## src/rtl/fetch_queue.sv

```systemverilog
// -----------------------------------------------------------------------------
// fetch_queue
//   Instruction fetch unit that streams word-aligned reads to instruction
//   memory and buffers the returned words, each with its PC, in a small
//   circular queue that decode drains. A credit rule keeps outstanding
//   requests plus queued entries from exceeding DEPTH. A redirect from
//   execute flushes all fetched work and restarts fetch at the target.
//
//   Parameters
//     RESET_PC     first fetch address after reset
//     DEPTH        number of queue entries (2, 4 or 8)
//
//   Ports
//     clk          single clock, all state updates on its rising edge
//     rst          synchronous, active-high reset
//     imem_req     read request to instruction memory, valid this cycle
//     imem_addr    word-aligned read address (meaningful when imem_req=1)
//     imem_rdata   read data, returned one cycle after the accepted request
//     redirect     taken branch / jump; flushes queue and in-flight read
//     redirect_pc  redirect target (low two bits ignored)
//     stall        decode cannot accept an instruction this cycle
//     instr_valid  queue head is presented to decode
//     instr_out    head instruction, NOP (32'h0000_0033) when not valid
//     pc_out       head instruction address, 0 when not valid
// -----------------------------------------------------------------------------

// Checker: the credit rule must make an enqueue into a full queue impossible.
module fetch_queue_chk (
  input logic clk,
  input logic rst,
  input logic i_enq,
  input logic i_full
);
  a_no_overflow: assert property (@(posedge clk) disable iff (rst) !(i_enq && i_full));
endmodule

module fetch_queue #(
  parameter logic [31:0] RESET_PC = 32'h1000_0000,
  parameter int unsigned DEPTH    = 4
) (
  input  logic        clk,
  input  logic        rst,
  output logic        imem_req,
  output logic [31:0] imem_addr,
  input  logic [31:0] imem_rdata,
  input  logic        redirect,
  input  logic [31:0] redirect_pc,
  input  logic        stall,
  output logic        instr_valid,
  output logic [31:0] instr_out,
  output logic [31:0] pc_out
);

  localparam int unsigned PTR_W = $clog2(DEPTH);
  localparam int unsigned CNT_W = PTR_W + 1;
  localparam logic [CNT_W-1:0] FULL_CNT = CNT_W'(DEPTH);
  localparam logic [31:0] NOP = 32'h0000_0033;

  logic [31:0]      r_fetch_pc;
  logic             r_inflight;
  logic [31:0]      r_inflight_pc;
  logic [PTR_W-1:0] r_wr_ptr;
  logic [PTR_W-1:0] r_rd_ptr;
  logic [CNT_W-1:0] r_count;
  logic [31:0]      r_pc_mem    [DEPTH];
  logic [31:0]      r_instr_mem [DEPTH];

  logic [CNT_W:0]   w_occ;
  logic [31:0]      w_addr;
  logic             w_req;
  logic             w_valid;
  logic             w_enq;
  logic             w_deq;
  logic             w_full;

  // Request, enqueue and dequeue decisions.
  always_comb begin
    // Credits in use: queued entries plus the one read that may be returning.
    w_occ   = {1'b0, r_count} + {{CNT_W{1'b0}}, r_inflight};
    w_addr  = redirect ? {redirect_pc[31:2], 2'b00} : r_fetch_pc;
    w_req   = !rst && (redirect || (w_occ < {1'b0, FULL_CNT}));
    // Outputs are forced idle during reset even before the state clears.
    w_valid = !rst && (r_count != {CNT_W{1'b0}});
    // A redirect drops whatever data returns in the same cycle.
    w_enq   = !rst && r_inflight && !redirect;
    w_deq   = w_valid && !stall && !redirect;
    w_full  = (r_count == FULL_CNT);
  end

  // Drive the memory interface and the head-of-queue outputs.
  always_comb begin
    imem_req    = w_req;
    imem_addr   = w_addr;
    instr_valid = w_valid;
    if (w_valid) begin
      instr_out = r_instr_mem[r_rd_ptr];
      pc_out    = r_pc_mem[r_rd_ptr];
    end else begin
      instr_out = NOP;
      pc_out    = 32'h0000_0000;
    end
  end

  // Fetch PC and in-flight tracking.
  always_ff @(posedge clk) begin
    if (rst) begin
      r_fetch_pc    <= RESET_PC;
      r_inflight    <= 1'b0;
      r_inflight_pc <= 32'h0000_0000;
    end else if (w_req) begin
      // 32-bit add wraps FFFF_FFFC -> 0000_0000.
      r_fetch_pc    <= w_addr + 32'd4;
      r_inflight    <= 1'b1;
      r_inflight_pc <= w_addr;
    end else begin
      r_inflight    <= 1'b0;
    end
  end

  // Queue pointers and occupancy; redirect outranks enqueue and dequeue.
  always_ff @(posedge clk) begin
    if (rst) begin
      r_wr_ptr <= {PTR_W{1'b0}};
      r_rd_ptr <= {PTR_W{1'b0}};
      r_count  <= {CNT_W{1'b0}};
    end else if (redirect) begin
      r_wr_ptr <= {PTR_W{1'b0}};
      r_rd_ptr <= {PTR_W{1'b0}};
      r_count  <= {CNT_W{1'b0}};
    end else begin
      if (w_enq) begin
        r_wr_ptr <= r_wr_ptr + PTR_W'(1);
      end
      if (w_deq) begin
        r_rd_ptr <= r_rd_ptr + PTR_W'(1);
      end
      case ({w_enq, w_deq})
        2'b10:   r_count <= r_count + CNT_W'(1);
        2'b01:   r_count <= r_count - CNT_W'(1);
        default: r_count <= r_count;
      endcase
    end
  end

  // Queue storage; entries are only meaningful while counted.
  always_ff @(posedge clk) begin
    if (w_enq) begin
      r_pc_mem[r_wr_ptr]    <= r_inflight_pc;
      r_instr_mem[r_wr_ptr] <= imem_rdata;
    end
  end

  fetch_queue_chk u_chk (
    .clk    (clk),
    .rst    (rst),
    .i_enq  (w_enq),
    .i_full (w_full)
  );

endmodule
```

## config.mk

```make
export PLATFORM = asap7
export DESIGN_NAME = fetch_queue
export DESIGN_NICKNAME = d
export VERILOG_FILES = /design/src/rtl/fetch_queue.sv
export SDC_FILE = /design/constraint.sdc
export NUM_CORES = 1
export LEC_CHECK = 0
export BUFFER_PORTS_ARGS = -buffer_cell BUFx2_ASAP7_75t_R
export CORE_MARGIN = 1.5
export CORE_UTILIZATION = 40
export CORNER = BC
export DETAILED_ROUTE_END_ITERATION = 12
export PLACE_DENSITY = 0.7
export SKIP_CTS_REPAIR_TIMING = 1
export SYNTH_ARGS = -nofsm -noshare
export SYNTH_HDL_FRONTEND = slang
export SYNTH_SLANG_ARGS = --single-unit
```

## constraint.sdc

```tcl
# times in ps, capacitances in fF
create_clock -name clk -period 630 [get_ports clk]
set_clock_uncertainty 15 [all_clocks]
set_input_delay 94.5 -clock clk [delete_from_list [all_inputs] [get_ports clk]]
set_output_delay 94.5 -clock clk [all_outputs]
set_load 0.5 [all_outputs]
```

[After elaboration in Yosys (flattened, before gate mapping)]
Memories as Yosys holds them, arrays and structs flattened. A register that Yosys moved wholly into a read port is not among the register bits.
Index checks and enable logic that the tools add are counted.
Operators by class
  add/subtract/negate cells: 6
  multipliers: 0
  divide/modulo/power cells: 0
  order comparisons: 1
  eq/ne operators: 2
  shifts and indexed selects: 0
  mux-type cells: 11
  bitwise operators: 0
  reduce and logical (&&, ||, !) cells: 13
Operators with widths (count)
  $mux W32: 3
  $add A32 B3 Y32 const B: 1
  $mux W2: 4
  $logic_and A1 B1 Y1: 6
  $pmux W3 S2: 1
  $add A2 B1 Y2 const B: 2
  $add A3 B1 Y4: 1
  $lt A4 B3 Y1 const B: 1
  $add A3 B1 Y3 const B: 1
  $logic_not A1 Y1: 3
  $mux W1: 3
  $reduce_bool A3 Y1: 1
  $sub A3 B1 Y3 const B: 1
  $eq A2 B1 Y1 const B: 1
  $eq A2 B2 Y1 const B: 1
  $reduce_bool A2 Y1: 1
  $reduce_or A2 Y1: 1
  $logic_or A1 B1 Y1: 1
Storage, ports and cells
  register bits after elaboration: 72
  bits in latches: 0
  RAM bits: 256
  bits in read-only memories: 0
  output and inout port bits: 98
  memories: 2
Memory list
  r_instr_mem: words 4, bits a word 32, read ports 1, clocked after memory_dff 1, wr ports 1, RTL line 66  | logic [31:0] r_instr_mem [DEPTH];
  r_pc_mem: words 4, bits a word 32, read ports 1, clocked after memory_dff 1, wr ports 1, RTL line 65  | logic [31:0] r_pc_mem [DEPTH];

[Longest topological paths before layout]
Gate-level depths: netlist of run 1.
  depth after elaboration: 6
  gate-level depth with buffers: 10
  mapped depth without buffers: 6

[Least setup slack after synthesis of run 1]
OpenSTA, ideal clock, no wires.
  kind: input -> output
  start point: input redirect
  end point: output imem_req
  arrival time: 236.7 ps
  data required time: 520.5 ps
  slack: 283.8 ps
  stages on the path: 8
  buffers on the path: 5
  cells stage by stage: BUFx3 BUFx6f AO21x1 BUFx3 NAND2x2 INVx2 BUFx3 BUFx3
On the way
  cells in the longest elaborated chain, start to end: 2
Ends and longest elaborated chain
  from (decl): RTL line 46  | input logic redirect,
  $logic_or A1 B1 Y1: RTL line 81  | w_req = !rst && (redirect || (w_occ < {1'b0, FULL_CNT}));
  $logic_and A1 B1 Y1: RTL line 81
  to (decl): RTL line 43  | output logic imem_req,
No other way between the ends.

[Worst setup path after layout of run 1]
  start point: register r_inflight
  end point: output imem_req
On the way
  cells in the longest elaborated chain, start to end: 4
Ends and longest elaborated chain
  from (decl): RTL line 60  | logic r_inflight;
  from (signal assigned): RTL line 108  | r_inflight <= 1'b0;
  from (signal assigned): RTL line 113  | r_inflight <= 1'b1;
  from (signal assigned): RTL line 116  | r_inflight <= 1'b0;
  $add A3 B1 Y4: RTL line 79  | w_occ = {1'b0, r_count} + {{CNT_W{1'b0}}, r_inflight};
  $lt A4 B3 Y1: RTL line 81
  $logic_or A1 B1 Y1: RTL line 81
  $logic_and A1 B1 Y1: RTL line 81
No other way between the ends.

==> results of run 1 <==
power by group through the flow:
stage          Combinational [W]  Sequential [W]  Clock, W
2_1_floorplan           0.000310         0.00103         0
5_1_grt                 0.000372         0.00102  0.000633
6_report                0.000354         0.00101  0.000605
4_1_cts                 0.000354         0.00102  0.000611
3_5_place_dp            0.000353         0.00104         0
3_3_place_gp            0.000347         0.00104         0
cells in the final DEF, fill, tap and decap left out, types with 4 or more instances in the layout:
cell type    n
BUFx2      166
OR4x1        4
BUFx6f       4
XNOR2x2     11
OAI22x1     11
XOR2x2       5
BUFx16f     16
OR3x1       35
OAI21x1      5
NOR2x1      94
OR2x2       14
AND4x1       9
AO21x1     163
DFFHQNx1   327
AND3x1      23
BUFx3       15
AND2x2     107
OA21x2     178
NAND3x1      5
AO32x1      36
OA211x2    130
INVx1      186
AOI21x1     16
NAND2x1    236
cell type report:
class / instances / area [um2]
clock buffers: 28 / 7.130
clock inverters: 5 / 0.6853
fillers: 2614 / 316.1
inverters: 187 / 8.194
multi-input cells: 1108 / 109.0
flip-flops and latches: 328 / 95.67
well taps: 174 / 5.074
repair buffers: 182 / 13.78
cell families after synthesis:
| kind of cell | count (synthesis) | synth area share, % |
|---|---|---|
| AOI/OAI and AO/OA | 552 | 25.80 |
| xor gates and xnor gates | 16 | 1.142 |
| buffers and inverters | 339 | 8.930 |
| DFF | 328 | 42.58 |
| and+or+nand+nor | 540 | 21.55 |
sequential cells by signal, indices dropped and copies added, names as in the netlist, named ones only:
name / count
r_count: 3
r_fetch_pc: 32
r_inflight: 1
r_inflight_pc: 30
r_instr_mem: 128
r_pc_mem: 128
r_rd_ptr: 2
r_wr_ptr: 2
worst max-delay path, delay by kind of cell (launching register included):
kind	cells	cell delay, ps
AND/OR/NAND/NOR	2	110
buffers and inverters	2	71
AO/OA/AOI/OAI	1	62
flip-flops	1	60
metrics by stage:
stage | hold WS (ps) | std cells | util [%]
floorplan | 20.82 | 1775 | -
global placement | 21.72 | 1979 | 41.70
detailed placement | 21.95 | 1979 | 41.70
CTS | 22.16 | 2012 | 43.11
global route | 22.86 | 2012 | 43.11
finish | 22.09 | 2012 | 43.11
worst min path at each step:
stage                         startpoint             end  depth (start not counted)
final                     r_fetch_pc[24]  r_fetch_pc[24]                          1
after global routing      r_fetch_pc[24]  r_fetch_pc[24]                          1
after CTS                 r_fetch_pc[24]  r_fetch_pc[24]                          1
after detailed placement  r_fetch_pc[24]  r_fetch_pc[24]                          1
after global placement    r_fetch_pc[24]  r_fetch_pc[24]                          1
after floorplan           r_fetch_pc[24]  r_fetch_pc[24]                          1
routing by layer:
| metal | vias up | global-route usage (%) | share of wire (%) |
|---|---|---|---|
| M6 | 0 | 0 | 0 |
| M3 | 805 | 15.40 | 46 |
| M1 | 5992 | - | - |
| M7 | - | 0 | 0 |
| M5 | 0 | 1.102 | 2.2 |
| M4 | 89 | 2.600 | 11 |
| M2 | 8409 | 19.15 | 41 |
==> flow_metrics.tcl, run 1 <==
set metrics [dict create \
    ys_ff_latch 328 \
    powerDensity_nw_per_um2 8235 \
    synthCells 1775 \
    io_buffers 163 \
    grt_pass1_wl_um 7312 \
    synth_area_leaders "DFFHQNx1 43%, NAND2x1 9.2%, OA21x2 8.1%" \
    critPathRequiredTime_ps 521 \
    critical_path.endpoint_type "output pin" \
    yosysSeqAreaShare_pct 42.58 \
    path_cells "OR3x1 > AO21x1 > NAND2x2 > INVx2 > BUFx2" \
    crit_fanout 28 \
    dp_hpwl_um 3111 \
    dpl_cell_area_um2 231.7 \
    firstDrtPassIters 4 \
    rows 87 \
    pwr-share-comb_pct 17.9 \
    cp_slowest_cell "NAND2x2" \
    seq_power_share_pct 51.4 \
    cts_tree "built" \
    final_hold_viol_count 0 \
    clk_latency_ps 69 \
    syn_avg_cell_area_um2 0.1266 \
    place_ws_ps 189.4 \
    finalWirelength_um 4781 \
    fin_crit_sh_pct 77.98 \
    synthFlopType "DFFHQNx1" \
    post_drt_wl_per_cell_um 2.376 \
    core_um2 555.6 \
    vias 15300 \
    layout-drive-gt1-share_pct 36.72 \
    yosys.area.top_type "DFFHQNx1" \
    cts.sinks 328 \
    start_util_pct 40.43 \
    rrSetupSlack_ps 264 \
    via_per_inst 7.602 \
    period_needed_ps 491.3 \
    finalInstanceArea_um2 239.5 \
    grt_start_max_net_pins 86 \
    grt_pass1_vias 13860 \
    fin_ws_ps 138.7 \
    synth_commonest_cells "328 x DFFHQNx1, 236 x NAND2x1, 186 x INVx1, 178 x OA21x2, 163 x AO21x1" \
    yosysWarnings 1 \
    syn_to_final_growth_pct 6.620 \
    critPathKind "reg -> out" \
    syn-num-nets 1843 \
    cp-start-kind "register" \
    global_route.overflow_total 0 \
    ys_async_sr_fraction_pct 0 \
    ios 166 \
    dieArea_um2 712.8 \
    clockRootBuffer "BUFx8" \
    numCtsBuffers 19 \
    track_usage_pct 7.860 \
    wl_m4_um 515 \
    p_switching_w 0.0004996 \
    pwr-share-clk_pct 30.7 \
    drt_iter0_drc 455 \
    die_x_um 26.70 \
    cts-htree-levels 1 \
    outcome "completed" \
    route.m3.wl_um 2192 \
    dieHeight_um 26.70 \
    startpoint "r_inflight" \
    clock_path_buffers 3 \
    place.gp.congestion 0.5418 \
    timing.rr.end "r_instr_mem[2][0]" \
    rsz0062_at_grt "no" \
    yosysTopAreaCellShare_pct 42.58 \
    antenna_cells 0 \
    max_stage_delay_ps 75 \
    crit_end "imem_req" \
    power_w 0.001973 \
    ant_nets 0 \
    route.detailed.drc 0 \
    arrival_ps 382 \
    synth_most_common_cell "DFFHQNx1" \
    worst_slew_pin_slew_ps 250.1 \
    reg2reg_depth 4 \
    r2r_start "r_wr_ptr[1]" \
    synth_cell_types 41 \
    leakage_nw 155.8 \
    final_max_slew_viol_count 0 \
    drv_cap 0 \
    intPower_w 0.001473 \
    wl_m2_um 1969 \
    setup_viol 0 \
    fin_tns_setup_ps 0 \
    path_clk_slew_ps 14 \
    switching_share_pct 25.33 \
    hp-class "reg -> reg" \
    max_clock_freq_mhz 2036 \
    fin_nets 1894 \
    maxSlewHeadroom_pct 21.85 \
    syn-cell-area_um2 224.6 \
    peakVddDrop_uv 2659 \
]
Note: power is estimated with default switching activity, not from simulation.
==> run 2: changes to the inputs <==
Settings changed: ABC_AREA from default to 1, PLACE_DENSITY 0.7 to 0.73.
Clock period 630 ps to 430 ps, I/O delays scaled along.
==> run 2 against run 1 <==
Largest power group unchanged. Design area up 4.6%. First-iteration DRC count down 23%. Largest cell class unchanged. Count of clock-buffer cells in the layout up 1. Final cell count up 4.8%. Area after synthesis up 2.3%. Core utilization up 0.96 points.
==> flow_metrics.tcl, run 2 <==
set metrics [dict create \
    peakVddDrop_uv 5236 \
    grt_start_max_net_pins 121 \
    max_stage_delay_ps 47 \
    via_per_inst 7.439 \
    yosysTopAreaCellShare_pct 41.63 \
    hold_depth 2 \
    io_buffers 163 \
    rrSetupSlack_ps 103 \
    cp_slowest_cell "DFFHQNx1" \
    leakage_nw 159.5 \
    fin_cells 2109 \
    yosysSeqAreaShare_pct 41.63 \
    path_clk_slew_ps 13 \
    post_drt_wl_per_cell_um 2.267 \
    route.m3.wl_um 2229 \
    ant_nets 0 \
    synth_most_common_cell "NAND2x1" \
    path_cells "NOR2x1 > AO21x1 > NAND2x1 > NAND2x1 > INVx2 > BUFx2" \
    cts_tree "built" \
    placed_cells 2045 \
    drv_cap 0 \
    rsz0062_at_grt "no" \
    layout_common_cells "332 x NAND2x1, 326 x DFFHQNx1, 289 x AO21x1" \
    core_um2 568.4 \
    wl_m4_um 466 \
    layout-drive-gt1-share_pct 30.16 \
    outcome "completed" \
    synth_area_leaders "DFFHQNx1 42%, NAND2x1 13%, OA21x2 11%" \
    reg2reg_depth 9 \
    synthFlopType "DFFHQNx1" \
    synthCells 1803 \
    worst_slew_pin_slew_ps 172.2 \
    clock_path_buffers 3 \
    start_util_pct 40.42 \
    yosysWarnings 1 \
    route.detailed.drc 0 \
    track_usage_pct 7.658 \
    syn-num-nets 1871 \
    cts.sinks 328 \
    reg_top3 "r_instr_mem x128, r_pc_mem x128, r_fetch_pc x32" \
    numCtsBuffers 19 \
    ys_async_sr_fraction_pct 0 \
    crit_top_cell "NAND2x1" \
    drt_iter0_drc 350 \
    syn_to_final_growth_pct 9.017 \
    finalWirelength_um 4781 \
    hp-class "in -> reg" \
    antenna_cells 0 \
    dieArea_um2 727.2 \
    critPathKind "reg -> out" \
    ios 166 \
    max_clock_freq_mhz 2590 \
    ys_ff_latch 328 \
    wl_m2_um 1983 \
    syn-cell-area_um2 229.8 \
    fin_nets 1989 \
    critical_path.endpoint_type "output pin" \
    synth_commonest_cells "334 x NAND2x1, 328 x DFFHQNx1, 289 x AO21x1, 258 x OA21x2, 136 x NOR2x1" \
    crit_fanout 27 \
    global_route.overflow_total 0 \
    final_common_cell "NAND2x1" \
    final_max_slew_viol_count 0 \
    cp-start-kind "register" \
    vias 15690 \
    cts-htree-levels 1 \
    power_w 0.002644 \
    setup_viol 0 \
    yosys.area.top_type "DFFHQNx1" \
    critPathRequiredTime_ps 351 \
    grt_pass1_wl_um 7420 \
    dp_hpwl_um 3213 \
    final_hold_viol_count 0 \
    fillers 2716 \
    period_needed_ps 386.1 \
    place.gp.congestion 0.5449 \
    powerDensity_nw_per_um2 10550 \
    dieHeight_um 26.97 \
    syn_avg_cell_area_um2 0.1274 \
    clockRootBuffer "BUFx8" \
    top_layer_used "M5" \
    fin_crit_sh_pct 89.79 \
    clk_latency_ps 66 \
    synth_cell_types 27 \
    rows 88 \
    arrival_ps 307 \
    maxSlewHeadroom_pct 46.20 \
    die_x_um 26.97 \
    fin_tns_setup_ps 0 \
    firstDrtPassIters 4 \
    grt_pass1_vias 14190 \
]
[run 2: changes by cell type after synthesis, sizes merged, moves of 79 or more]
| cell | change |
|---|---|
| OA211 | -130 |
| AO21 | +126 |
| NAND2 | +102 |
| INV | -83 |
| OA21 | +80 |
| AND2 | -79 |
[run 2: where the power goes]
| group | switching, W | internal [W] | total, W |
|---|---|---|---|
| clock | 0.000410 | 0.000456 | 0.000866 |
| sequential | 0.0000688 | 0.00129 | 0.00136 |
| combinational | 0.000181 | 0.000233 | 0.000414 |
| total | 0.000660 | 0.00198 | 0.00264 |
[run 2: cell type report]
cell class	instances	area, um2	share of cell area (%)
clock buffers	29	7.042	2.811
clock inverters	4	0.3645	0.1455
inverters	104	4.680	1.868
multi-input cells	1245	119.7	47.81
flip-flops and latches	328	95.67	38.20
well taps	176	5.132	2.049
repair buffers	223	17.85	7.125
[run 2: stage by stage]
stage	worst slack (ps)	utilization, %	hold slack [ps]	cell area, um2
global placement	85.26	42.37	21.00	240.8
global route	27.51	44.07	0.1712	250.5
detailed placement	84.58	42.37	21.91	240.8
finish	43.88	44.07	3.709	250.5
CTS	41.45	43.67	-3.719	248.2
floorplan	152.3	-	19.13	229.8
[run 2: final timing paths]
kind,start,endpoint
setup reg to reg,r_count[0],r_fetch_pc[17]
hold / removal,imem_rdata[17],r_instr_mem[2][17]
hold reg to reg,r_wr_ptr[0],r_wr_ptr[0]
setup / recovery,r_count[0],imem_req
[run 2: kinds of logic after synthesis]
logic type             synth area share [%]
AO/OA/AOI/OAI                         29.96
buffers and inverters                 6.320
flip-flops                            41.63
AND/OR/NAND/NOR                       21.46
XOR/XNOR                             0.6282
[run 2: worst max-delay path, delay by kind of cell, from the launching register on]
family / cells / cell delay [ps]
flip-flops: 1 / 47
AO/OA/AOI/OAI: 1 / 39
buffers and inverters: 2 / 65
AND/OR/NAND/NOR: 3 / 79
[run 2: layer usage]
metal	vias up	global-route usage [%]
M1	6185	-
M2	8613	18.91
M3	782	15.07
M4	109	2.002
M5	0	1.216
M6	0	0
M7	-	0
